## src/rtl/reg_pkg.sv

```systemverilog
`default_nettype none
// +----------------------------------------------------------------------+
// | reg_pkg : shared helpers for the reg_pipe register pipeline          |
// | Rev 1.0                                                              |
// +----------------------------------------------------------------------+
package reg_pkg;

  // Width of an occupancy counter that must represent 0..depth inclusive.
  function automatic int count_width(input int depth);
    return $clog2(depth + 1);
  endfunction

endpackage
`default_nettype wire

```

## src/rtl/reg_stage.sv

```systemverilog
`default_nettype none
// +----------------------------------------------------------------------+
// | reg_stage : one data register plus valid bit, with enable and flush  |
// | Rev 1.0                                                              |
// +----------------------------------------------------------------------+
module reg_stage
  import reg_pkg::*;
#(
  parameter int              WIDTH = 8,
  parameter logic [WIDTH-1:0] INIT = '0
) (
  input  logic             clock,
  input  logic             reset,
  input  logic             en,
  input  logic             flush,
  input  logic [WIDTH-1:0] d,
  input  logic             d_valid,
  output logic [WIDTH-1:0] q,
  output logic             q_valid
);

  logic [WIDTH-1:0] data_d, data_q;
  logic             valid_d, valid_q;

  always_comb begin
    data_d  = data_q;
    valid_d = valid_q;
    if (flush) begin
      data_d  = INIT;
      valid_d = 1'b0;
    end else if (en) begin
      data_d  = d;
      valid_d = d_valid;
    end
  end

  always_ff @(posedge clock or negedge reset) begin
    if (!reset) begin
      data_q  <= INIT;
      valid_q <= 1'b0;
    end else begin
      data_q  <= data_d;
      valid_q <= valid_d;
    end
  end

  assign q       = data_q;
  assign q_valid = valid_q;

endmodule
`default_nettype wire

```

## src/rtl/reg_pipe.sv

```systemverilog
`default_nettype none
// +----------------------------------------------------------------------+
// | reg_pipe : DEPTH-stage valid-tagged register pipeline with occupancy |
// | Rev 1.0                                                              |
// +----------------------------------------------------------------------+
module reg_pipe
  import reg_pkg::*;
#(
  parameter int               WIDTH = 8,
  parameter int               DEPTH = 2,
  parameter logic [WIDTH-1:0] INIT  = '0
) (
  input  logic                            clock,
  input  logic                            reset,
  input  logic [WIDTH-1:0]                a,
  input  logic                            in_valid,
  input  logic                            en,
  input  logic                            flush,
  output logic [WIDTH-1:0]                y,
  output logic                            y_valid,
  output logic [count_width(DEPTH)-1:0]   count,
  output logic                            full,
  output logic                            empty
);

  localparam int CW = count_width(DEPTH);

  typedef struct packed {
    logic             valid;
    logic [WIDTH-1:0] data;
  } stage_t;

  if (DEPTH < 1) begin : g_bad_depth
    $error("reg_pipe: DEPTH must be at least 1");
  end

  stage_t           stage_in [DEPTH];
  logic [WIDTH-1:0] q_data   [DEPTH];
  logic [DEPTH-1:0] q_valid;

  // Stage 0 takes the external input; every later stage takes its predecessor.
  always_comb begin
    stage_in[0].valid = in_valid;
    stage_in[0].data  = a;
    for (int i = 1; i < DEPTH; i++) begin
      stage_in[i].valid = q_valid[i-1];
      stage_in[i].data  = q_data[i-1];
    end
  end

  for (genvar g = 0; g < DEPTH; g++) begin : g_stage
    reg_stage #(
      .WIDTH (WIDTH),
      .INIT  (INIT)
    ) u_stage (
      .clock   (clock),
      .reset   (reset),
      .en      (en),
      .flush   (flush),
      .d       (stage_in[g].data),
      .d_valid (stage_in[g].valid),
      .q       (q_data[g]),
      .q_valid (q_valid[g])
    );
  end

  logic [CW-1:0] count_d, count_q;

  // Entry and exit on the same edge cancel; exit uses the pre-edge last valid.
  always_comb begin
    count_d = count_q;
    if (flush) begin
      count_d = '0;
    end else if (en) begin
      count_d = count_q + CW'(in_valid) - CW'(q_valid[DEPTH-1]);
    end
  end

  always_ff @(posedge clock or negedge reset) begin
    if (!reset) begin
      count_q <= '0;
    end else begin
      count_q <= count_d;
    end
  end

  always_ff @(posedge clock) begin
    if (reset && en && !flush) begin
      assert ((int'(count_q) + int'(in_valid) - int'(q_valid[DEPTH-1])) inside {[0:DEPTH]})
        else $error("reg_pipe: occupancy out of range");
    end
  end

  assign y       = q_data[DEPTH-1];
  assign y_valid = q_valid[DEPTH-1];
  assign count   = count_q;
  assign full    = (count_q == CW'(DEPTH));
  assign empty   = (count_q == '0);

endmodule
`default_nettype wire

```

## config.mk

```make
export PLATFORM = ihp-sg13g2
export DESIGN_NAME = reg_pipe
export DESIGN_NICKNAME = d
export VERILOG_FILES = /design/src/rtl/reg_pkg.sv /design/src/rtl/reg_stage.sv /design/src/rtl/reg_pipe.sv
export SDC_FILE = /design/constraint.sdc
export NUM_CORES = 1
export LEC_CHECK = 0
export BUFFER_PORTS_ARGS = -buffer_cell sg13g2_buf_2
export CORE_MARGIN = 20
export CORE_UTILIZATION = 40
export DETAILED_ROUTE_END_ITERATION = 12
export PLACE_DENSITY = 0.68
export SETUP_SLACK_MARGIN = 0.1
export SLEW_MARGIN = 0
export SYNTH_ARGS = -nofsm -noshare
export SYNTH_HDL_FRONTEND = slang
export SYNTH_SLANG_ARGS = --single-unit
```

## constraint.sdc

```tcl
create_clock -name clock -period 0.8 [get_ports clock]
set_input_delay 0.16 -clock clock [delete_from_list [all_inputs] [get_ports clock]]
set_output_delay 0.16 -clock clock [all_outputs]
set_load 0.005 [all_outputs]
```

==> results.md, run 1 <==
* Delay-heaviest family, CP: flip-flops
* Max-fanout violation count at 0
* P per Cell Area at around 940 nW/um2
* Synth area leaders: dfrbpq_1 57%, a21oi_1 9.6%, nand2b_1 9.6%, nand2_1 8.1%, buf_8 5.5%
* Worst path cell trace: buf_2, nor2b_1, buf_2
* TritonCTS clock tree: done
* Share of cells above drive strength 1 at 0.299
* Total I/O pin count at 26
* Drt first-iter violations at 44
* Most frequent cell after synthesis: dfrbpq_1
* Outcome: finished clean
* CTS Sinks at 20
* Reg2reg end: count[1]$_DFFE_PN0P_
* Area added between synthesis and finish at 18.8%
* Mean Syn Cell Area at ~18 um2
* Top-area cell type share of the netlist area at 0.574
* CTS clk-pin slew, worst paths at around 0.060 ns
* Fin. Hold Viols at 0
* Netlist Area Pre-Place at roughly 1700 um2
* HPWL reported at the end of detailed placement at 2340 um
* Num CTS Buffers at 5
* H-tree Lvls at 2
* DIE HEIGHT at 105 um
* RSZ-0062 raised after global routing: yes
* Crit path max fanout at 4
* Max clock buf depth at 2
* Mapped Cells at 95
* Residual DRC at 0
* Core Box Area at 3920 um2
* Sequential fraction of the synthesis area at 0.574
* Min-delay worst type: in -> reg
* Worst r2r src: count[0]$_DFFE_PN0P_
* WP buf/inv at 2
* Worst Path Arrival at 0.61 ns
* Die X at roughly 110 um
* Ys Warns at 1
* Filler cell count at 236
* Drt first pass iters at 4
* GRT overflow at 0
* Critical path class: reg -> out
* CP dominant cell by count: buf_2
* Worst Skew at ~0.0058 ns
* Latest clock arrival within the worst-skew pair at 0.19 ns
* Max Fclk at between 1000 and 1500 MHz
* Routed via count at 715
* Post-synth top area cell: dfrbpq_1
* Final WL at 2960 um
* DR WL/cell at 22.1 um
* Total Power at approximately 1.9 mW
* Critical Path RT at 0.64 ns
* Leak Pwr at around 130 nW
* CTS root buf: buf_2
* Synth cell types at 13
* Max cap viols at 0
* Flops & latches, synth at 20
* Critical path's slowest cell: dfrbpq_1
* Final Net Count at 149
* Peak VDD IR at about 0.0056 V
* Dpl cells at 127
* Diode count at 0
* Syn nets at 108
* Hold path cells at 3
* Initial antenna violation count at 0
* Most common flop cell mapped by yosys: dfrbpq_1
* Pin count of the biggest net entering global routing at 9
* Total GRT Usage at 0.0397
* CTS Hold Bufs at 0
* Final setup vio count at 0
* Vias in the first global route at 753
* Via density at 5.34
* Fin crit share at 0.967
* Worst reg2reg setup slack at 0.06 ns
* Hold path endpoint: g_stage[0].u_stage.q[0]$_DFFE_PN0P_
* Core Rows at 16
* Critical Path Max Stage Delay at 0.19 ns
* Die footprint at 11,100 um2
* Top cells by count, synth: 20 x dfrbpq_1, 19 x nand2_1, 18 x a21oi_1, 18 x nand2b_1, 5 x nor2b_1
* Tap Cells at 0
* Initial Utilization at 0.436
* Cell Count, Final, Fillers Out at 134
* Worst slew pin tran at 0.125 ns
* Max transition margin at 0.950
* IO Port Bufs at 25
* HP Start: a[0]
* CP Launch Type: register
* First-pass GRT wire length at 4600 um
* Max-slew violations at 0
* Worst r2r path cells at 4
* GPL Wtd Cong at 0.478
* Crit path time final at about 0.77 ns
* Element type at the critical path end: output port
* Final ANT Viol Nets at 0
==> what timing repair did <==
action,in CTS,in global routing
setup endpoints to repair,6,6
gates resized for setup,2,1
pin swaps,1,0
setup buffers,2,0
==> logic make-up after synthesis <==
family                 count (synthesis)  synth area share
AO/OA/AOI/OAI                         19             0.102
multiplexers                           2            0.0213
XOR/XNOR                               1           0.00850
buffers and inverters                  6            0.0659
AND/OR/NAND/NOR                       47             0.228
flip-flops                            20             0.574
==> cell usage in the layout (no fill, tap or decap), drive strengths merged <==
cell type	n
nor2b	6
mux2	2
a21oi	18
and2	1
nand2b	18
a22oi	1
xor2	1
dfrbpq	20
nand2	19
buf	45
nor2	3
==> area by class of cell <==
class	instances	area, um2	area share
multi-input cells	69	619	0.305
clock buffers	5	45.4	0.0224
repair buffers	40	383	0.189
flip-flops and latches	20	982	0.484
==> sequential cells by signal, indices dropped and copies added, names as in the netlist <==
| signal | flops |
|---|---|
| count | 2 |
| g_stage.u_stage.q | 16 |
| g_stage.u_stage.q_valid | 2 |
==> through the flow <==
stage / hold WS (ns) / TNS [ns] / setup slack, ns / instance area (um2) / util
detailed placement: 0.289 / 0 / 0.0528 / 1960 / 0.500
floorplan: 0.257 / 0 / 0.139 / 1710 / -
global placement: 0.278 / 0 / 0.0759 / 1960 / 0.500
finish: 0.131 / 0 / 0.0267 / 2030 / 0.518
CTS: 0.123 / 0 / 0.0125 / 2020 / 0.517
global route: 0.115 / -0.0387 / -0.0201 / 2030 / 0.518
==> metal layers <==
layer	GRT usage	vias to the layer above	routed length, um
Metal5	0	-	0
Metal4	0	0	23
Metal3	0.0548	5	1100
Metal2	0.112	310	1840
Metal1	-	400	-
==> worst max-delay path by stage <==
stage                         startpoint                                  end  slack, ns  depth (start not counted)
global placement                      en  g_stage[0].u_stage.q[6]$_DFFE_PN0P_       0.08                          5
global route        count[0]$_DFFE_PN0P_                                 full      -0.02                          3
detailed placement                    en  g_stage[0].u_stage.q[4]$_DFFE_PN0P_       0.05                          5
floorplan           count[0]$_DFFE_PN0P_                 count[1]$_DFFE_PN0P_       0.14                          3
CTS                 count[0]$_DFFE_PN0P_                                 full       0.01                          3
finish              count[0]$_DFFE_PN0P_                                 full       0.03                          3
==> worst min-delay path, stage by stage <==
cell and delay, ns:
buf_2 0.06, nand2_1 0.03, a21oi_1 0.05
==> report_power, final <==
part           switching [mW]  internal, mW
registers              0.0147          1.40
logic                  0.0762        0.0971
clock network           0.205         0.124
Power figures use the tool's default switching activity.
==> run 2: changes to the inputs <==
--- a/config.mk
+++ b/config.mk
@@ -8,6 +8,7 @@
 export BUFFER_PORTS_ARGS = -buffer_cell sg13g2_buf_2
 export CORE_MARGIN = 20
 export CORE_UTILIZATION = 40
+export CTS_BUF_LIST = sg13g2_buf_4
 export DETAILED_ROUTE_END_ITERATION = 12
 export PLACE_DENSITY = 0.68
 export SETUP_SLACK_MARGIN = 0.1
==> results.md, run 2 (same netlist as run 1, synthesis figures left out) <==
* Outcome: finished clean
* Fin. Hold Viols at 0
* Total GRT Usage at 0.0397
* Crit path time final at around 0.76 ns
* Max transition margin at 0.952
* Share of cells above drive strength 1 at 0.291
* Max clock buf depth at 2
* Max Fclk at 1320 MHz
* Core Rows at 16
* Tap Cells at 0
* Final setup vio count at 0
* Residual DRC at 0
* Max-fanout violation count at 0
* Min-delay worst type: in -> reg
* Fin crit share at 0.947
* Filler cell count at ~240
* Worst Skew at 0.00397 ns
* Max cap viols at 0
* CTS clk-pin slew, worst paths at around 0.040 ns
* Vias in the first global route at 749
* CP Launch Type: register
* Worst Path Arrival at about 0.6 ns
* Max reg flops at 16
* Core Box Area at 3920 um2
* Pin count of the biggest net entering global routing at 9
* RSZ-0062 raised after global routing: yes
* Drt first-iter violations at 33
* Initial antenna violation count at 0
* Final Net Count at 149
* CTS Sinks at 20
* Total I/O pin count at 26
* DR WL/cell at roughly 22 um
* Latest clock arrival within the worst-skew pair at 0.19 ns
* Most frequent cells in the layout: 29 x buf_2, 19 x nand2_1, 19 x dfrbpq_1
* Via density at 5.31
* Diode count at 0
* IO Port Bufs at 25
* HPWL reported at the end of detailed placement at 2340 um
* Fin util at 0.524
* DIE HEIGHT at 105 um
* Setup_tns at 0 ns
* Dpl ws at 0.0528 ns
* GRT overflow at 0
* Crit path max fanout at 4
* Peak VDD IR at 0.00613 V
* H-tree Lvls at 2
* Num CTS Buffers at 5
* Die footprint at 11,100 um2
* First-pass GRT wire length at 4620 um
* Initial Utilization at 0.436
* GPL Wtd Cong at between 0.4 and 0.5
* Die X at 105 um
* Drt first pass iters at 4
* Critical path class: reg -> out
* Post-DP Area at between 1500 and 2000 um2
* Leak Pwr at 126 nW
* Cell area after layout at 2050 um2
* Setup ws final at 0.0423 ns
* Max-slew violations at 0
* Element type at the critical path end: output port
* Worst slew pin tran at 0.119 ns
* Most common cell after layout, fill and taps aside: buf_2
* Total Power at 2.03 mW
* Critical Path RT at 0.64 ns
* P per Cell Area at 991 nW/um2
* Area added between synthesis and finish at 20.2%
* CTS root buf: buf_4
* Final ANT Viol Nets at 0
* Final WL at 2950 um
* TritonCTS clock tree: done
* Routed via count at between 700 and 800
* CTS Hold Bufs at 0
-- run 2: changes by cell type in the layout (fill, tap and decap cells not counted) --
cell	before	now
buf_2	34	29
buf_4	1	6
nor2b_2	2	1
nor2b_1	4	5
-- run 2: stage by stage --
stage	std cells	hold WS, ns
after CTS	134	0.138
after detailed placement	127	0.289
final	134	0.139
after global placement	127	0.278
after global routing	134	0.137
after floorplan	95	0.257
-- run 2: what timing repair did --
action / 4_1_cts / 5_1_grt
gates resized for setup: 2 / 0
pin swaps: 1 / 0
cloned: 0 / 0
setup buffers: 2 / 0
setup endpoints to repair: 5 / 6
-- run 2: path summary, 6_finish.rpt --
| path | start | to | slack (ns) | cells past startpoint |
|---|---|---|---|---|
| min in group asynchronous | reset | g_stage[0].u_stage.q[0]$_DFFE_PN0P_ | 0.21 | 1 |
| max in group asynchronous | reset | g_stage[1].u_stage.q[4]$_DFFE_PN0P_ | 0.38 | 2 |
| worst min-delay path | a[0] | g_stage[0].u_stage.q[0]$_DFFE_PN0P_ | 0.14 | 3 |
| worst max-delay path | count[0]$_DFFE_PN0P_ | full | 0.04 | 3 |
| worst min register to register | g_stage[0].u_stage.q[2]$_DFFE_PN0P_ | g_stage[1].u_stage.q[2]$_DFFE_PN0P_ | 0.30 | 2 |
| worst max register to register | count[0]$_DFFE_PN0P_ | count[1]$_DFFE_PN0P_ | 0.08 | 4 |
-- run 2: metal layers --
metal	track usage	routed length, um
Metal4	0	41
Metal2	0.113	1830
Metal5	0	0
Metal3	0.0538	1080
-- run 2: where the power goes --
part           switching, mW  internal, mW  total, mW
clock network          0.214         0.230      0.444
logic                 0.0763        0.0958      0.172
registers             0.0145          1.40       1.42
total                  0.305          1.73       2.03
-- run 2: critical path, stage by stage (launching register included) --
cell and delay, ns:
dfrbpq_1 0.18, buf_2 0.08, nor2b_1 0.06, buf_2 0.09
-- run 2: layout make-up --
cell class,instances,area [um2],area share
Sequential cell,20,982,0.478
Timing Repair Buffer,40,383,0.187
Clock buffer,5,72.6,0.0354
Multi-Input combinational cell,69,615,0.300
==> run 3: changes to the inputs <==
--- a/config.mk
+++ b/config.mk
@@ -6,7 +6,7 @@
 export NUM_CORES = 1
 export LEC_CHECK = 0
 export BUFFER_PORTS_ARGS = -buffer_cell sg13g2_buf_2
-export CORE_MARGIN = 20
+export CORE_MARGIN = 24
 export CORE_UTILIZATION = 40
 export CTS_BUF_LIST = sg13g2_buf_4
 export DETAILED_ROUTE_END_ITERATION = 12
@@ -15,4 +15,5 @@
 export SLEW_MARGIN = 0
 export SYNTH_ARGS = -nofsm -noshare
 export SYNTH_HDL_FRONTEND = slang
+export SYNTH_HIERARCHICAL = 1
 export SYNTH_SLANG_ARGS = --single-unit
==> results.md, run 3 <==
* Worst Skew at 0.00143 ns
* Final WL at 3100 um
* GPL Wtd Cong at 0.494
* First-pass GRT wire length at 4890 um
* Top-area cell type share of the netlist area at 0.594
* Initial Utilization at 0.427
* CTS clk-pin slew, worst paths at 0.04 ns
* Critical Path RT at 0.64 ns
* Most frequent cells in the layout: 30 x buf_2, 19 x nand2_1, 18 x nand2b_1
* Critical path class: reg -> out
* Worst slew pin tran at 0.166 ns
* Fin crit share at 0.901
* Core Rows at 16
* HPWL reported at the end of detailed placement at 2390 um
* Max reg flops at 16
* CTS Sinks at 20
* Diode count at 0
* DR WL/cell at 23.1 um
* Mapped Cells at a little over 90
* Via density at about 5.4
* Reg2reg end: count[1]$_DFFE_PN0P_
* Element type at the critical path end: output port
* Post-DP Area at 1960 um2
* RSZ-0062 raised after global routing: yes
* Max cap viols at 0
* Drt first pass iters at 4
* Pin count of the biggest net entering global routing at 9
* Most common cell after layout, fill and taps aside: buf_2
* Syn nets at 104
* Max transition margin at 0.934
* Metal4 WL at 23 um
* Delay-heaviest family, CP: flip-flops
* Outcome: finished clean
* Max-slew violations at 0
* Max clock buf depth at 2
* WP buf/inv at 1
* HP Start: a[1]
* Drt first-iter violations at 27
* Die X at 112 um
* Max Fclk at 1390 MHz
* Setup_tns at 0 ns
* Worst r2r path cells at 4
* Netlist Area Pre-Place at 1650 um2
* Critical path's slowest cell: dfrbpq_2
* Crit path max fanout at 3
* Routed via count at 725
* Cell area after layout at slightly above 2000 um2
* Worst r2r src: count[0]$_DFFE_PN0P_
* Final Net Count at approximately 150
* Critical path startpoint: count[1]$_DFFE_PN0P_
* Worst path cell trace: nor2b_1, buf_2
* Setup crit end: full
* Num CTS Buffers at 5
* CTS Hold Bufs at 0
* Total I/O pin count at 26
* Peak VDD IR at 0.0132 V
* CP Launch Type: register
* Critical Path Max Stage Delay at 0.20 ns
* Final setup vio count at 0
* H-tree Lvls at 2
* Worst reg2reg setup slack at 0.10 ns
* Leak Pwr at 123 nW
* WL Metal2 at 1870 um
* Top Metal Used: Metal4
* Fin. Hold Viols at 0
* Post-synth top area cell: dfrbpq_1
* Tap Cells at 0
* Min-delay worst type: in -> reg
* Sequential fraction of the synthesis area at 0.594
* Filler cell count at roughly 230
* Final ANT Viol Nets at 0
* Synth cell types at 12
* Initial antenna violation count at 0
* Die footprint at 12,600 um2
* IO Port Bufs at 25
* Critical path depth at 2
* DIE HEIGHT at ~110 um
* Worst Path Arrival at 0.56 ns
* Ys Warns at 5
* Max-fanout violation count at 0
* TritonCTS clock tree: done
* GRT overflow at 0
* Top cells by count, synth: 20 x dfrbpq_1, 19 x nand2_1, 18 x nand2b_1
* CTS root buf: buf_4
* Flops & latches, synth at 20
* Synth area leaders: dfrbpq_1 59%, nand2b_1 9.9%, a21oi_1 8.8%, nand2_1 8.4%, nor2b_1 3.3%
* Share of cells above drive strength 1 at 0.328
* Total GRT Usage at 0.0377
* P per Cell Area at 986 nW/um2
* Latest clock arrival within the worst-skew pair at 0.19 ns
* Mean Syn Cell Area at 18.1 um2
* Most frequent cell after synthesis: dfrbpq_1
* Vias in the first global route at 765
* Metal3 WL at 1210 um
* Most common flop cell mapped by yosys: dfrbpq_1
* Crit path time final at 0.721 ns
* Core Box Area at 3860 um2
* Residual DRC at 0
* Area added between synthesis and finish at 25.2%
## run 3: final cells by class
class	instances	area [um2]	area share
sequential	20	985	0.477
multi-input combinational	69	630	0.305
clock buffer	5	72.6	0.0351
timing repair buffer	40	377	0.183
## run 3: timing repair
item                                    in CTS  in global routing
setup buffers                                3                  0
gates resized for setup                      2                  3
endpoints found under the setup margin       3                  6
## run 3: worst min path at each step
stage                                           to  slack, ns  cells past startpoint
6_report       g_stage[0].u_stage/q[1]$_DFFE_PN0P_       0.14                      3
5_1_grt        g_stage[0].u_stage/q[3]$_DFFE_PN0P_       0.14                      3
4_1_cts        g_stage[0].u_stage/q[1]$_DFFE_PN0P_       0.13                      3
3_5_place_dp   g_stage[1].u_stage/q[2]$_DFFE_PN0P_       0.28                      2
3_3_place_gp   g_stage[1].u_stage/q[2]$_DFFE_PN0P_       0.28                      2
2_1_floorplan  g_stage[0].u_stage/q[3]$_DFFE_PN0P_       0.21                      1
## run 3: routing by layer
metal / global-route usage / vias to the layer above
Metal2: 0.100 / 318
Metal5: 0 / -
Metal1: - / 402
Metal3: 0.0560 / 5
Metal4: 0 / 0
## run 3: power breakdown
group	internal (mW)	switching (mW)
clock network	0.229	0.213
registers	1.40	0.0158
logic	0.0955	0.0780
## run 3: worst reg2reg max path, stage delays in order (launching register included)
cell	delay [ns]
dfrbpq_2	0.21
buf_1	0.08
nor2b_1	0.04
a22oi_1	0.09
mux2_1	0.17
## run 3: metrics by stage
stage	util	setup WS [ns]	hold slack [ns]	power [mW]	std cells
global route	0.535	0.0376	0.138	2.12	134
floorplan	-	0.152	0.210	1.50	91
global placement	0.507	0.0861	0.279	1.59	126
finish	0.535	0.0790	0.140	2.04	134
detailed placement	0.507	0.0604	0.283	1.60	126
CTS	0.532	0.0761	0.133	2.05	134
## run 3: cell families (layout without fill, tap and decap cells)
group	count (synthesis)	after routing	synth area share
AO/OA/AOI/OAI	19	19	0.112
XOR/XNOR	1	1	0.00880
buffers and inverters	2	45	0.0286
flip-flops	20	20	0.594
multiplexers	2	2	0.0220
AND/OR/NAND/NOR	47	47	0.234
